===== src/rtl/serial_sub_pkg.sv =====
// Shared definitions for the bit-serial subtractor: FSM encoding and counter sizing.
package serial_sub_pkg;

    typedef enum logic [1:0] {
        IDLE = 2'd0,
        RUN  = 2'd1,
        DONE = 2'd2
    } state_t;

    // Bit counter must hold values 0..WIDTH inclusive.
    function automatic int SERIAL_SUB_CNT_W(input int unsigned width);
        return $clog2(width + 1);
    endfunction

endpackage


===== src/rtl/fs_gate.sv =====
// Gate-level full subtractor cell: diff = a ^ b ^ bin, bout = ~a&b | ~(a^b)&bin.
module fs_gate (
    input  logic a,
    input  logic b,
    input  logic bin,
    output logic diff,
    output logic bout
);

    logic a_x_b;
    logic a_n;
    logic a_x_b_n;
    logic brw_gen;
    logic brw_prop;

    xor g_x0 (a_x_b, a, b);
    xor g_x1 (diff, a_x_b, bin);
    not g_n0 (a_n, a);
    not g_n1 (a_x_b_n, a_x_b);
    and g_a0 (brw_gen, a_n, b);
    and g_a1 (brw_prop, a_x_b_n, bin);
    or  g_o0 (bout, brw_gen, brw_prop);

endmodule


===== src/rtl/serial_sub.sv =====
// Bit-serial unsigned subtractor: one full-subtractor cell, LSB first, WIDTH cycles per result.
module serial_sub
    import serial_sub_pkg::*;
#(
    parameter int unsigned WIDTH = 8
) (
    input  logic             clk,
    input  logic             rst,
    input  logic             start,
    input  logic [WIDTH-1:0] a,
    input  logic [WIDTH-1:0] b,
    output logic             busy,
    output logic             done,
    output logic [WIDTH-1:0] diff,
    output logic             bout
);

    localparam int unsigned CNT_W = SERIAL_SUB_CNT_W(WIDTH);
    localparam logic [CNT_W-1:0] LAST_BIT = CNT_W'(WIDTH - 1);

    state_t             state;
    state_t             state_next;
    logic [WIDTH-1:0]   a_sr;
    logic [WIDTH-1:0]   b_sr;
    logic [WIDTH-1:0]   res_sr;
    logic [CNT_W-1:0]   cnt;
    logic               br;
    logic               d_bit;
    logic               br_next;
    logic               last_bit;

    fs_gate u_fs (
        .a    (a_sr[0]),
        .b    (b_sr[0]),
        .bin  (br),
        .diff (d_bit),
        .bout (br_next)
    );

    assign last_bit = (cnt == LAST_BIT);

    // State register.
    always_ff @(posedge clk) begin
        if (rst) begin
            state <= IDLE;
        end else begin
            state <= state_next;
        end
    end

    // Next-state logic and handshake outputs.
    always_comb begin
        state_next = state;
        busy       = 1'b0;
        done       = 1'b0;
        case (state)
            IDLE: begin
                if (start) state_next = RUN;
            end
            RUN: begin
                busy = 1'b1;
                if (last_bit) state_next = DONE;
            end
            DONE: begin
                done       = 1'b1;
                state_next = start ? RUN : IDLE;
            end
            default: state_next = IDLE;
        endcase
    end

    // Datapath: operand capture, serial shift, borrow chain and result publication.
    always_ff @(posedge clk) begin
        if (rst) begin
            a_sr   <= '0;
            b_sr   <= '0;
            res_sr <= '0;
            cnt    <= '0;
            br     <= 1'b0;
            diff   <= '0;
            bout   <= 1'b0;
        end else begin
            case (state)
                IDLE, DONE: begin
                    if (start) begin
                        a_sr <= a;
                        b_sr <= b;
                        br   <= 1'b0;
                        cnt  <= '0;
                    end
                end
                RUN: begin
                    res_sr <= {d_bit, res_sr[WIDTH-1:1]};
                    a_sr   <= a_sr >> 1;
                    b_sr   <= b_sr >> 1;
                    br     <= br_next;
                    cnt    <= cnt + CNT_W'(1);
                    // Outputs are loaded only on the final bit so they hold across later RUNs.
                    if (last_bit) begin
                        diff <= {d_bit, res_sr[WIDTH-1:1]};
                        bout <= br_next;
                    end
                end
                default: ;
            endcase
        end
    end

endmodule


===== config.mk =====
export PLATFORM = asap7
export DESIGN_NAME = serial_sub
export DESIGN_NICKNAME = d
export VERILOG_FILES = /design/src/rtl/serial_sub_pkg.sv /design/src/rtl/fs_gate.sv /design/src/rtl/serial_sub.sv
export SDC_FILE = /design/constraint.sdc
export NUM_CORES = 1
export LEC_CHECK = 0
export ABC_AREA = 1
export CAP_MARGIN = 30
export CORE_MARGIN = 1.2
export CORE_UTILIZATION = 62
export CORNER = BC
export CTS_CLUSTER_DIAMETER = 15
export DETAILED_ROUTE_END_ITERATION = 12
export DONT_BUFFER_PORTS = 1
export GPL_TIMING_DRIVEN = 0
export HOLD_SLACK_MARGIN = 3.0
export MAX_ROUTING_LAYER = M5
export PLACE_DENSITY = 0.8
export SLEW_MARGIN = 20
export SYNTH_ARGS = -nofsm -noshare
export SYNTH_HDL_FRONTEND = slang
export SYNTH_SLANG_ARGS = --single-unit

===== constraint.sdc =====
# times in ps, capacitances in fF
create_clock -name clk -period 173 [get_ports clk]
set_clock_uncertainty 20 [all_clocks]
set_input_delay 34.6 -clock clk [delete_from_list [all_inputs] [get_ports clk]]
set_output_delay 34.6 -clock clk [all_outputs]
set_load 1 [all_outputs]

===== asap7_excerpts/config.mk =====
# Excerpt of asap7/config.mk
# The design's config.mk overrides what is set with ?=.
export DONT_USE_CELLS          = *x1p*_ASAP7* *xp*_ASAP7*
export DONT_USE_CELLS          += SDF* ICG*
export IO_PLACER_H             ?= M4
export IO_PLACER_V             ?= M5
export PLACE_DENSITY ?= 0.60
export MIN_ROUTING_LAYER       ?= M2
export MIN_CLK_ROUTING_LAYER   ?= M4
export MAX_ROUTING_LAYER       ?= M7

===== asap7_excerpts/tech.lef =====
# Excerpt of asap7/lef/asap7_tech_1x_201209.lef
LAYER M2
  TYPE ROUTING ;
  DIRECTION HORIZONTAL ;
  WIDTH 0.018 ;
  PITCH 0.045 0.036 ;
END M2
LAYER M3
  TYPE ROUTING ;
  DIRECTION VERTICAL ;
  PITCH 0.036 ;
  WIDTH 0.018 ;
END M3
LAYER M4
  TYPE ROUTING ;
  DIRECTION HORIZONTAL ;
  PITCH 0.048 ;
  WIDTH 0.024 ;
END M4
LAYER M5
  TYPE ROUTING ;
  DIRECTION VERTICAL ;
  PITCH 0.048 ;
  WIDTH 0.024 ;
END M5
LAYER M6
  TYPE ROUTING ;
  DIRECTION HORIZONTAL ;
  PITCH 0.064 ;
  WIDTH 0.032 ;
END M6
LAYER M7
  TYPE ROUTING ;
  DIRECTION VERTICAL ;
  PITCH 0.064 ;
  WIDTH 0.032 ;
  TYPE ROUTING ;
  DIRECTION VERTICAL ;
END M7
# Excerpt of asap7/lef/asap7sc7p5t_28_R_1x_220121a.lef
SITE asap7sc7p5t
  CLASS CORE ;
  SIZE 0.054 BY 0.270 ;
END asap7sc7p5t

===== asap7_excerpts/setRC.tcl =====
# Excerpt of asap7/setRC.tcl
# Resistance in kohm and capacitance in fF, per um of wire. Final timing uses extracted values instead.
set_layer_rc -layer M2 -resistance 4.62311E-02 -capacitance 1.84542E-01
set_layer_rc -layer M3 -resistance 3.63251E-02 -capacitance 1.53955E-01
set_layer_rc -layer M4 -resistance 2.03083E-02 -capacitance 1.89434E-01
set_layer_rc -layer M5 -resistance 1.93005E-02 -capacitance 1.71593E-01
set_layer_rc -layer M6 -resistance 1.18619E-02 -capacitance 1.76146E-01
set_layer_rc -layer M7 -resistance 1.25311E-02 -capacitance 1.47030E-01
set_wire_rc -signal -resistance 3.23151E-02 -capacitance 1.73323E-01
set_wire_rc -clock -resistance 5.13971E-02 -capacitance 1.44549E-01

===== asap7_excerpts/cells.lib =====
/* An excerpt, not the whole library; the values are those that the flow read. It holds, for a
   selection of cell families, the type with the most total area after synthesis of run 1. Some
   cells of the worst setup path after layout of run 1 are included. Delay tables are given for some
   arcs of that path. Further tables are examples, with their first few index points only. Units and
   nominal conditions, the same in each file, are given once. Everything else is left out. */
/* asap7/lib/NLDM/asap7sc7p5t_AO_RVT_FF_nldm_211120.lib.gz */
library (asap7sc7p5t_AO_RVT_FF_nldm_211120) {
  delay_model : table_lookup;
  capacitive_load_unit (1,ff);
  leakage_power_unit : "1pW";
  time_unit : "1ps";
  voltage_unit : "1V";
  nom_temperature : 0;
  nom_voltage : 0.77;
  operating_conditions (PVT_0P77V_0C) {
    process : 1;
    temperature : 0;
    voltage : 0.77;
  }
  cell (AOI21x1_ASAP7_75t_R) {
    area : 0.11664;
    leakage_power () {
      value : 80.7926;
    }
    pin (Y) {
      direction : output;
      function : "(!A1 * !B) + (!A2 * !B)";
      max_capacitance : 23.04;
    }
    pin (A1) {
      direction : input;
      capacitance : 1.23979;
    }
    pin (A2) {
      direction : input;
      capacitance : 1.08977;
    }
    pin (B) {
      direction : input;
      capacitance : 1.24162;
    }
  }
}
/* asap7/lib/NLDM/asap7sc7p5t_INVBUF_RVT_FF_nldm_220122.lib.gz */
library (asap7sc7p5t_INVBUF_RVT_FF_nldm_211120) {
  lu_table_template (delay_template_7x7_x1) {
    variable_1 : input_net_transition;
    variable_2 : total_output_net_capacitance;
  }
  cell (BUFx12f_ASAP7_75t_R) {
    area : 0.26244;
    pin (Y) {
      direction : output;
      function : "A";
      max_capacitance : 368.64;
      timing () {
        related_pin : "A";
        timing_sense : positive_unate;
        timing_type : combinational;
        cell_fall (delay_template_7x7_x1) {
          index_1 ("5, 10, 20, 40, 80, 160, 320");
          index_2 ("5.76, 11.52, 23.04, 46.08, 92.16, 184.32, 368.64");
          values ( \
            "12.252, 13.9989, 16.9135, 22.1278, 31.9075, 51.2091, 89.6831", \
            "13.8548, 15.603, 18.5397, 23.7199, 33.5404, 52.8436, 91.3182", \
            "16.8647, 18.6264, 21.5805, 26.7748, 36.5894, 55.8234, 94.3049", \
            "21.2243, 23.0763, 26.1282, 31.413, 41.3017, 60.529, 99.0054", \
            "27.3667, 29.3252, 32.5475, 37.9913, 47.9343, 67.343, 105.668", \
            "35.987, 38.1467, 41.6004, 47.2449, 57.2506, 76.5994, 115.15", \
            "48.4865, 50.9096, 54.6943, 60.816, 71.0482, 90.4158, 128.824" \
          );
        }
      }
    }
    pin (A) {
      direction : input;
      capacitance : 2.60175;
    }
  }
  cell (INVx1_ASAP7_75t_R) {
    area : 0.04374;
    leakage_power () {
      value : 32.6162;
    }
    pin (Y) {
      direction : output;
      function : "!A";
      max_capacitance : 46.08;
    }
    pin (A) {
      direction : input;
      capacitance : 0.683716;
    }
  }
}
/* asap7/lib/NLDM/asap7sc7p5t_SIMPLE_RVT_FF_nldm_211120.lib.gz */
library (asap7sc7p5t_SIMPLE_RVT_FF_nldm_250407) {
  lu_table_template (delay_template_7x7) {
    variable_1 : input_net_transition;
    variable_2 : total_output_net_capacitance;
  }
  cell (NAND2x1_ASAP7_75t_R) {
    area : 0.08748;
    cell_leakage_power : 73.0228;
    leakage_power () {
      value : 73.0228;
    }
    pin (Y) {
      direction : output;
      function : "(!A) + (!B)";
      max_capacitance : 46.08;
    }
    pin (A) {
      direction : input;
      capacitance : 1.07898;
    }
    pin (B) {
      direction : input;
      capacitance : 1.08055;
    }
  }
  cell (NOR2x2_ASAP7_75t_R) {
    area : 0.1458;
    pin (Y) {
      direction : output;
      function : "(!A * !B)";
      max_capacitance : 92.16;
      timing () {
        related_pin : "A";
        timing_sense : negative_unate;
        timing_type : combinational;
        cell_fall (delay_template_7x7) {
          index_1 ("5, 10, 20, 40, 80, 160, 320");
          index_2 ("1.44, 2.88, 5.76, 11.52, 23.04, 46.08, 92.16");
          values ( \
            "6.93264, 8.73211, 12.1946, 18.9811, 32.4361, 59.2911, 112.931", \
            "8.44666, 10.2645, 13.7471, 20.5541, 34.041, 60.8854, 114.546", \
            "10.7156, 13.02, 16.8879, 23.7455, 37.2477, 64.1424, 117.774", \
            "13.7775, 16.8085, 21.8272, 29.9906, 43.7167, 70.5953, 124.258", \
            "17.9366, 21.8517, 28.4557, 39.1611, 55.9979, 83.5882, 137.283", \
            "23.6692, 28.6913, 37.2894, 51.4539, 73.5418, 107.884, 163.325", \
            "31.7071, 38.2692, 49.5177, 67.7089, 96.9505, 142.348, 211.687" \
          );
        }
      }
    }
    pin (A) {
      direction : input;
      capacitance : 2.10831;
    }
    pin (B) {
      direction : input;
      capacitance : 2.22658;
    }
  }
}
/* asap7/lib/NLDM/asap7sc7p5t_SEQ_RVT_FF_nldm_220123.lib */
library (asap7sc7p5t_SEQ_RVT_FF_nldm_220123) {
  lu_table_template (delay_template_7x7) {
    variable_1 : input_net_transition;
    variable_2 : total_output_net_capacitance;
  }
  power_lut_template (passive_power_template_7x1) {
    variable_1 : input_transition_time;
  }
  cell (DFFHQNx1_ASAP7_75t_R) {
    area : 0.2916;
    leakage_power () {
      value : 150.698;
    }
    pin (QN) {
      direction : output;
      function : "IQN";
      max_capacitance : 46.08;
    }
    pin (CLK) {
      direction : input;
      capacitance : 0.52201;
      internal_power () {
        when : "(!D * !QN)";
        fall_power (passive_power_template_7x1) {
          index_1 ("5, 10");
          values ( \
            "0.729938, 0.724046" \
          );
        }
      }
    }
    pin (D) {
      direction : input;
      capacitance : 0.62135;
    }
    ff (IQN,IQNN) {
      clocked_on : "CLK";
      next_state : "!D";
    }
  }
  cell (DFFHQNx2_ASAP7_75t_R) {
    area : 0.30618;
    pin (QN) {
      direction : output;
      function : "IQN";
      max_capacitance : 92.16;
      timing () {
        related_pin : "CLK";
        timing_sense : non_unate;
        timing_type : rising_edge;
        cell_rise (delay_template_7x7) {
          index_1 ("5, 10, 20, 40, 80, 160, 320");
          index_2 ("1.44, 2.88, 5.76, 11.52, 23.04, 46.08, 92.16");
          values ( \
            "39.372, 43.2268, 49.3688, 59.2733, 76.0052, 106.951, 167.63", \
            "40.9389, 44.7913, 50.9558, 60.8703, 77.5924, 108.555, 169.221", \
            "43.5267, 47.3786, 53.5183, 63.422, 80.1542, 111.113, 171.782", \
            "47.2823, 51.1412, 57.2802, 67.1841, 83.9162, 114.87, 175.538", \
            "52.1248, 55.9769, 62.1195, 72.0223, 88.7403, 119.711, 180.383", \
            "58.4588, 62.3299, 68.4572, 78.3637, 95.096, 126.066, 186.81", \
            "66.1063, 69.956, 76.0898, 85.9963, 102.737, 133.757, 194.393" \
          );
        }
      }
    }
    pin (CLK) {
      direction : input;
      capacitance : 0.521959;
    }
    pin (D) {
      direction : input;
      capacitance : 0.621553;
    }
    ff (IQN,IQNN) {
      clocked_on : "CLK";
      next_state : "!D";
    }
  }
}

==> The excerpt's cells in the synthesized netlist of run 1 <==
{ "synth_cells_by_type": {"columns": ["cell_type", "count", "total_area_um2"], "rows": [
  ["DFFHQNx1", 39, 11.372],
  ["AOI21x1", 30, 3.499],
  ["NAND2x1", 31, 2.712],
  ["INVx1", 35, 1.531],
  ["BUFx12f", 3, 0.787],
  ["NOR2x2", 2, 0.292],
  ["other types (18)", 73, 8.354],
  ["all cells", 213, 28.548]
]} }

==> Cell delays on the worst setup path of the routed design of run 1 <==
Extracted parasitics: loads include the wires, and delays are computed at the effective capacitance, not at the whole load.
{ "layout_path_start": {"path_kind": "register to output", "launch_clock_arrival_ps": 39.0} }
{ "layout_path_arcs": {"columns": ["cell_type", "arc", "edges", "wire_delay_in_ps", "input_transition_ps", "fanout", "output_load_fF", "arc_delay_ps", "out_arrival_ps"], "rows": [
  ["DFFHQNx2", "CLK->QN", "rise->rise", 0.0, 25.8, 2, 2.90, 48.5, 87.5],
  ["NOR2x2", "A->Y", "rise->fall", 0.2, 20.2, 2, 3.38, 13.7, 101.3],
  ["BUFx12f", "A->Y", "fall->fall", 0.2, 15.4, 2, 3.57, 14.8, 116.3],
  ["BUFx12f", "A->Y", "fall->fall", 0.3, 5.6, 5, 7.00, 12.6, 129.2]
]} }
{ "layout_capture": {"arrival_ps": 129.6, "t_required_ps": 118.4, "setup_slack_ps": -11.2} }

==> impl_metrics.csv, run 1 <==
group,metric,value,unit
die,start_util,65.8,%
clocking,clk_latency,39,ps
detailed_routing,wl,591,um
timing,fin_crit_sh,106,%
worst_setup_path,path_cells,"NOR2x2 -> BUFx12f -> BUFx12f",
clocking,cts_tree,"built",
status,violations,"setup timing",
timing,max_freq,5430,MHz
logic_synthesis,synth_comb_area_leader,"compound AO/OA/AOI/OAI gates",
flow_run,drv_cap,0,
timing,maxSlewViolCount,0,
power_and_ir_drop,power_frac_seq,48.3,%
logic_synthesis,yosys_warnings,1,
timing,hold_viol_final,0,
die,coreArea,43.4,sq um
detailed_routing,viasPerCell,6.13,
worst_setup_path,startpoint_type,"register",
detailed_routing,m2Wirelength,201,um
power_and_ir_drop,irDropWorstVdd,5.17,mV
worst_setup_path,endpoint_kind,"output port",
worst_setup_path,reg2reg_slack,-5,ps
hold_path,min_from,"start",
timing,tightest_slew,58.5,ps
power_and_ir_drop,p_comb_share,24.7,%
detailed_routing,drt-pass1-iter-count,3,
status,status,"finished, violations left",
logic_synthesis,synth_top_cells_by_area,"DFFHQNx1 (40%), AOI21x1 (12%), NAND2x1 (9.5%)",
power_and_ir_drop,sw_frac_of_total,29.6,%
power_and_ir_drop,total_power,0.000757,W
finish,drive_gt1_share,44.1,%
grt,grt_use_total,10.1,%
grt,grt_pass1_wl,864,um
timing,max_slew_margin,81.7,%
logic_synthesis,synth-xor-area-share,0,%
logic_synthesis,synthSimpleGateAreaFrac,19.1,%
clocking,cts_sinks,39,
worst_setup_path,cp.arrival,130,ps
hold_path,min_to,"cnt[1]$_SDFFE_PP0P_",
worst_setup_path,r2r_start,"state[0]$_SDFFE_PP0P_",
logic_synthesis,synthAdderAreaFrac,0.715,%
place,dp_cells,261,
clocking,h-tree-depth,2,
logic_synthesis,synth_flop_cell,"DFFHQNx1",
detailed_routing,wl_m3,324,um
worst_setup_path,r2r-end,"b_sr[5]$_SDFFE_PP0P_",
finish,nets,305,
power_and_ir_drop,p_clk_share,27.0,%
timing,finalCriticalPeriod,184,ps
clocking,path_clk_slew,26,ps
detailed_routing,wl_m4,40,um
place,post_dp_cell_area,29.9,sq um
hold_path,min_path_cells,4,
hold_path,hp-class,"primary input to register",
logic_synthesis,yosysMostFrequentCell,"DFFHQNx1",
power_and_ir_drop,leakagePower,23.1,nW
finish,synthToLayoutAreaGrowth,30.0,%
logic_synthesis,ys_seq_area_share,39.8,%
worst_setup_path,crit_buf_inv,2,
logic_synthesis,synth_top_area_cell,"DFFHQNx1",
worst_setup_path,critical-path-top-delay-family,"flip-flops",
die,die_area,84.4,sq um
worst_setup_path,cp.required,118,ps
die,num_rows,24,
finish,antenna_cells,0,
worst_setup_path,path_common_cell,"BUFx12f",
detailed_routing,ant_nets,0,
power_and_ir_drop,intPower,0.000533,W
worst_setup_path,r2r_cells,7,
logic_synthesis,ys_types,24,
detailed_routing,drcViolationCount,0,
timing,rsz0062_at_grt,"true",
timing,layout_setup_ws,-11.2,ps
clocking,clk_path_buf_depth,2,
logic_synthesis,synth_common_cells,"DFFHQNx1 (39), INVx1 (35), NAND2x1 (31), AOI21x1 (30), NOR2x1 (15)",
finish,stdcell_area,37.1,sq um
logic_synthesis,synth_seq_cells,39,
finish,instances_no_fill,334,
clocking,clockRootBuffer,"BUFx2",
power_and_ir_drop,p_switching,0.000224,W
place,io_buffers,0,
logic_synthesis,syn_nets,233,
worst_setup_path,critical_path.max_stage_delay,48,ps
detailed_routing,drtIter0Drc,21,
place,dp_hpwl,334,um
detailed_routing,wire_per_inst,1.77,um
detailed_routing,vias,2047,
logic_synthesis,synth_cells,213,
logic_synthesis,syn_area,28.5,sq um
clocking,cts_buffers,5,
grt,grt_max_degree,12,
logic_synthesis,ys_async_sr_fraction,0,%
logic_synthesis,synth_compound_area_share,28.0,%
logic_synthesis,synth.top_cell.area_share,39.8,%
timing,setup_viol,24,
logic_synthesis,syn_avg_cell_area,0.134,sq um
die,die_w,9.19,um
grt,grt_pass1_vias,1979,
place,globalplace.congestion,0.511,
grt,overflow,0,
worst_setup_path,worst_path_max_delay_cell,"DFFHQNx2",
die,fp.dieH,9.19,um
worst_setup_path,worstPathMaxFanout,5,
power_and_ir_drop,powerDensity,20400,nW/um^2
worst_setup_path,setup.worst_path.class,"register to output port",
die,io_pins,30,
-- worst reg2reg max path: stages, from the launching register on --
cell	delay, ps
DFFHQNx2	48
NOR2x2	14
BUFx3	16
BUFx6f	14
NOR2x2	16
BUFx6f	20
NAND2x2	9
AOI21x1	9
-- cell families (layout without fill, tap and decap cells) --
| group | count (synthesis) | count (layout) |
|---|---|---|
| adder cells (fa/ha/maj) | 1 | 1 |
| AND/OR/NAND/NOR | 57 | 57 |
| buffers and inverters | 50 | 123 |
| AO/OA/AOI/OAI | 66 | 66 |
| flip-flops | 39 | 39 |
-- timing repair --
item | in CTS | in global routing
pin swaps | 1 | 9
setup buffers | 5 | 5
resized for setup | 3 | 31
hold buffers | 51 | 0
endpoints found under the setup margin | 4 | 23
gates cloned | 1 | 3
endpoints found under the hold margin | 20 | 0
-- per-stage QoR --
step | worst slack, ps | utilization, % | setup TNS [ps] | hold WS (ps)
after global placement | 3.00 | 69.0 | 0 | 17.0
after floorplan | 9.44 | - | 0 | 15.2
final | -11.2 | 85.5 | -64.6 | 9.63
after global routing | -16.1 | 85.5 | -193 | 8.03
after detailed placement | 0.0557 | 69.0 | 0 | 17.3
after CTS | -11.9 | 80.8 | -17.2 | 6.45
-- power groups by stage --
stage	clock network [W]	registers [W]	logic (W)
after floorplan	0	0.000377	0.000110
after global placement	0	0.000378	0.000118
after detailed placement	0	0.000378	0.000119
after CTS	0.000206	0.000364	0.000156
after global routing	0.000214	0.000366	0.000193
final	0.000204	0.000365	0.000187
-- cell type report --
cell class | instances | area (sq um)
Fill cell | 149 | 6.28
Tap cell | 48 | 1.40
Sequential cell | 39 | 11.4
Buffer | 12 | 1.81
Clock buffer | 8 | 0.744
Timing Repair Buffer | 65 | 5.16
Multi-Input combinational cell | 124 | 14.8
Inverter | 38 | 1.81
-- cell usage in the layout (no fill, tap or decap), types with 2 or more instances in the layout --
| cell type | synthesis | routed |
|---|---|---|
| BUFx6f | 3 | 7 |
| NAND2x1 | 31 | 15 |
| BUFx4f | 2 | 2 |
| NAND3x1 | 2 | 2 |
| AOI22x1 | 14 | 14 |
| AND2x2 | 2 | 2 |
| BUFx3 | 2 | 11 |
| AO21x1 | 2 | 2 |
| DFFHQNx1 | 39 | 38 |
| INVx2 | 1 | 2 |
| OAI21x1 | 11 | 11 |
| NAND2x2 | 3 | 19 |
| AOI21x1 | 30 | 30 |
| BUFx12f | 3 | 3 |
| NOR2x1 | 15 | 11 |
| OA21x2 | 8 | 8 |
| NOR2x2 | 2 | 6 |
| INVx1 | 35 | 34 |
| BUFx2 | 2 | 60 |
-- metal layers --
metal  global-route usage [%]  share of wire, %  vias to the layer above
M7                          -                 0                        -
M6                          -                 0                        0
M5                       2.57               4.1                        0
M4                       2.66               6.8                       28
M3                       16.3                55                      100
M2                       15.9                34                     1104
M1                          -                 -                      815
-- how the worst max path moves through the flow --
stage / cells after the start / slack (ps) / end / startpoint
2_1_floorplan: 5 / 9 / res_sr[7]$_SDFFE_PP0P_ / state[0]$_SDFFE_PP0P_
3_3_place_gp: 5 / 3 / res_sr[7]$_SDFFE_PP0P_ / state[0]$_SDFFE_PP0P_
3_5_place_dp: 5 / 0.06 / res_sr[7]$_SDFFE_PP0P_ / state[0]$_SDFFE_PP0P_
4_1_cts: 4 / -12 / busy / state[1]$_SDFFE_PP0P_
5_1_grt: 3 / -16 / busy / state[0]$_SDFFE_PP0P_
6_report: 3 / -11 / busy / state[0]$_SDFFE_PP0P_
-- flip-flops by register name, summed over array words and instances (netlist names) --
name,count
br,1
diff,8
res_sr,7
cnt,4
a_sr,8
bout,1
b_sr,8
state,2
Note: power is estimated with default switching activity, not from simulation.
==> run 2, diff against run 1 <==
--- a/config.mk
+++ b/config.mk
@@ -5,7 +5,6 @@
 export SDC_FILE = /design/constraint.sdc
 export NUM_CORES = 1
 export LEC_CHECK = 0
-export ABC_AREA = 1
 export CAP_MARGIN = 30
 export CORE_MARGIN = 1.2
 export CORE_UTILIZATION = 62
==> run 2 against run 1 <==
The flow still finishes with violations (setup timing); flip-flop and latch count unchanged; first-iteration DRC count increased by 4.8%; via count is 6.4% higher; global-route usage is 2.0 points higher; die area down 2.5%.
==> impl_metrics.csv, run 2 <==
group,metric,value,unit
timing,maxSlewViolCount,0,
worst_setup_path,worst_path_max_delay_cell,"DFFHQNx1",
detailed_routing,drt-pass1-iter-count,4,
logic_synthesis,ys_types,24,
logic_synthesis,yosys_warnings,1,
worst_setup_path,crit_buf_inv,2,
worst_setup_path,reg2reg_slack,3,ps
finish,antenna_cells,0,
die,start_util,64.6,%
detailed_routing,drtIter0Drc,22,
grt,grt_pass1_wl,967,um
power_and_ir_drop,powerDensity,21200,nW/um^2
logic_synthesis,synth_cells,204,
worst_setup_path,endpoint_kind,"output port",
worst_setup_path,r2r_start,"state[0]$_SDFFE_PP0P_",
timing,max_slew_margin,84.7,%
worst_setup_path,cp.required,118,ps
detailed_routing,wl_m4,66,um
detailed_routing,wire_per_inst,1.90,um
power_and_ir_drop,p_clk_share,29.6,%
timing,max_freq,5370,MHz
place,dp_hpwl,366,um
clocking,cts_tree,"built",
logic_synthesis,ys_async_sr_fraction,0,%
power_and_ir_drop,p_comb_share,18.4,%
clocking,cts_sinks,39,
logic_synthesis,yosysMostFrequentCell,"DFFHQNx1",
detailed_routing,viasPerCell,7.18,
worst_setup_path,startpoint_type,"register",
worst_setup_path,crit_end,"done",
detailed_routing,wl_m3,282,um
die,die_area,82.2,sq um
worst_setup_path,crit_cells,3,
detailed_routing,drcViolationCount,0,
logic_synthesis,synth_top_area_cell,"DFFHQNx1",
detailed_routing,ant_nets,0,
logic_synthesis,synth_top_cells_by_area,"DFFHQNx1 (41%), AOI211x1 (9.5%), OA211x2 (8.5%)",
status,violations,"setup timing",
power_and_ir_drop,p_switching,0.000195,W
logic_synthesis,synth.top_cell.area_share,41.2,%
place,place_ws,-2.48,ps
place,io_buffers,0,
power_and_ir_drop,leakagePower,20.8,nW
worst_setup_path,path_cells,"INVx2 -> BUFx3 -> AND2x4",
logic_synthesis,syn_avg_cell_area,0.135,sq um
power_and_ir_drop,intPower,0.000518,W
clocking,cts_buffers,5,
timing,fin_crit_sh,108,%
clocking,clockRootBuffer,"BUFx2",
clocking,h-tree-depth,2,
finish,reg_top3,"a_sr x8, b_sr x8, diff x8",
detailed_routing,m2Wirelength,208,um
power_and_ir_drop,power_frac_seq,52.0,%
logic_synthesis,ys_seq_area_share,41.2,%
die,die_w,9.07,um
finish,nets,274,
place,globalplace.congestion,0.563,
power_and_ir_drop,irDropWorstVdd,5.13,mV
worst_setup_path,setup.worst_path.class,"register to output port",
worst_setup_path,r2r-end,"cnt[0]$_SDFFE_PP0P_",
power_and_ir_drop,sw_frac_of_total,27.4,%
timing,finalCriticalPeriod,186,ps
logic_synthesis,syn_nets,224,
worst_setup_path,cp.arrival,132,ps
status,status,"finished, violations left",
die,coreArea,42.7,sq um
finish,drive_gt1_share,47.8,%
worst_setup_path,critical_path.max_stage_delay,49,ps
timing,layout_setup_ws,-13.1,ps
finish,synthToLayoutAreaGrowth,22.3,%
detailed_routing,vias,2177,
logic_synthesis,synth_common_cells,"DFFHQNx1 (39), INVx1 (35), OA211x2 (20), OA21x2 (19), BUFx2 (16)",
hold_path,hp-class,"primary input to register",
worst_setup_path,critical-path-top-delay-family,"flip-flops",
worst_setup_path,startpoint,"state[1]$_SDFFE_PP0P_",
logic_synthesis,syn_area,27.6,sq um
clocking,clk_path_buf_depth,2,
logic_synthesis,synth_flop_cell,"DFFHQNx1",
worst_setup_path,worstPathMaxFanout,4,
die,num_rows,24,
finish,final_util,79.0,%
grt,grt_pass1_vias,2086,
finish,final_common_cell,"BUFx2",
logic_synthesis,synth_seq_cells,39,
grt,grt_use_total,12.1,%
grt,grt_max_degree,14,
clocking,path_clk_slew,30,ps
clocking,clk_latency,40,ps
timing,rsz0062_at_grt,"true",
die,fp.dieH,9.07,um
finish,layout_common_cells,"BUFx2 (49), DFFHQNx1 (37), INVx1 (34), OA211x2 (20), OA21x2 (19)",
die,io_pins,30,
timing,setup_viol,2,
flow_run,drv_cap,0,
worst_setup_path,r2r_cells,6,
timing,tightest_slew,49.0,ps
timing,hold_viol_final,0,
detailed_routing,wl,575,um
grt,overflow,0,
==> run 2: cell types whose count changed in the layout (fill, tap and decap cells not counted), moves of 14 or more <==
cell	before	now
OA211x2	0	20
NAND2x2	19	2
AOI21x1	30	0
NAND2x1	15	0
AO32x1	0	14
AOI211x1	1	15
AOI22x1	14	0
==> run 2: repair_timing <==
item,4_1_cts,5_1_grt
hold buffers,35,0
gates resized for setup,16,8
pin swaps,1,2
setup buffers,6,1
cloned,0,1
hold endpoints to repair,24,0
setup endpoints to repair,12,27
==> run 2: kinds of logic after synthesis <==
group / after synthesis / synth area share, %
AO/OA/AOI/OAI: 72 / 33.6
buffers and inverters: 57 / 11.8
flip-flops: 39 / 41.2
AND/OR/NAND/NOR: 35 / 12.5
adder cells (fa/ha/maj): 1 / 0.740
==> run 2: how the worst min path moves through the flow <==
stage                     slack, ps                   start  cells past startpoint                     end
after floorplan                  18  res_sr[1]$_SDFFE_PP0P_                      1  res_sr[1]$_SDFFE_PP0P_
after global placement           20  res_sr[1]$_SDFFE_PP0P_                      1  res_sr[1]$_SDFFE_PP0P_
after detailed placement         21    diff[5]$_SDFFE_PP0P_                      1    diff[5]$_SDFFE_PP0P_
after CTS                         6                   start                      3    b_sr[0]$_SDFFE_PP0P_
after global routing              6                   start                      3    b_sr[0]$_SDFFE_PP0P_
final                             7                   start                      3    b_sr[0]$_SDFFE_PP0P_
==> run 2: worst min-delay path, stage by stage <==
cell	delay [ps]
AND2x2	15
AO32x1	15
OA21x2	16
==> run 2: through the flow <==
stage               hold slack, ps  power (W)  TNS (ps)  cell area [sq um]  cells
floorplan                     17.9   0.000470         0               27.6    204
global placement              19.6   0.000478    -0.788               29.0    252
detailed placement            20.6   0.000480     -4.12               29.0    252
CTS                           6.49   0.000708     -21.0               33.3    301
global route                  6.18   0.000729     -46.3               33.7    303
finish                        7.18   0.000713     -24.8               33.7    303
==> run 2: metal layers <==
metal / up-vias / share of wire [%] / track usage [%]
M1: 841 / - / -
M2: 1154 / 36 / 20.5
M3: 161 / 49 / 18.9
M4: 21 / 11 / 3.03
M5: 0 / 3.0 / 2.41
M6: 0 / 0 / -
M7: - / 0 / -
==> run 2: area by class of cell <==
class | count | area, sq um
multi-input combinational | 108 | 13.1
sequential | 39 | 11.4
fill | 194 | 8.97
timing repair buffer | 43 | 3.28
buffer | 21 | 2.11
inverter | 36 | 1.65
tap | 48 | 1.40
clock buffer | 6 | 0.598
clock inverter | 2 | 0.175
==> run 2: power groups by stage <==
stage | Sequential [W] | Clock (W) | Combinational, W
after CTS | 0.000371 | 0.000211 | 0.000126
final | 0.000371 | 0.000211 | 0.000131
after global placement | 0.000384 | 0 | 0.0000936
after floorplan | 0.000383 | 0 | 0.0000865
after detailed placement | 0.000385 | 0 | 0.0000951
after global routing | 0.000372 | 0.000220 | 0.000137
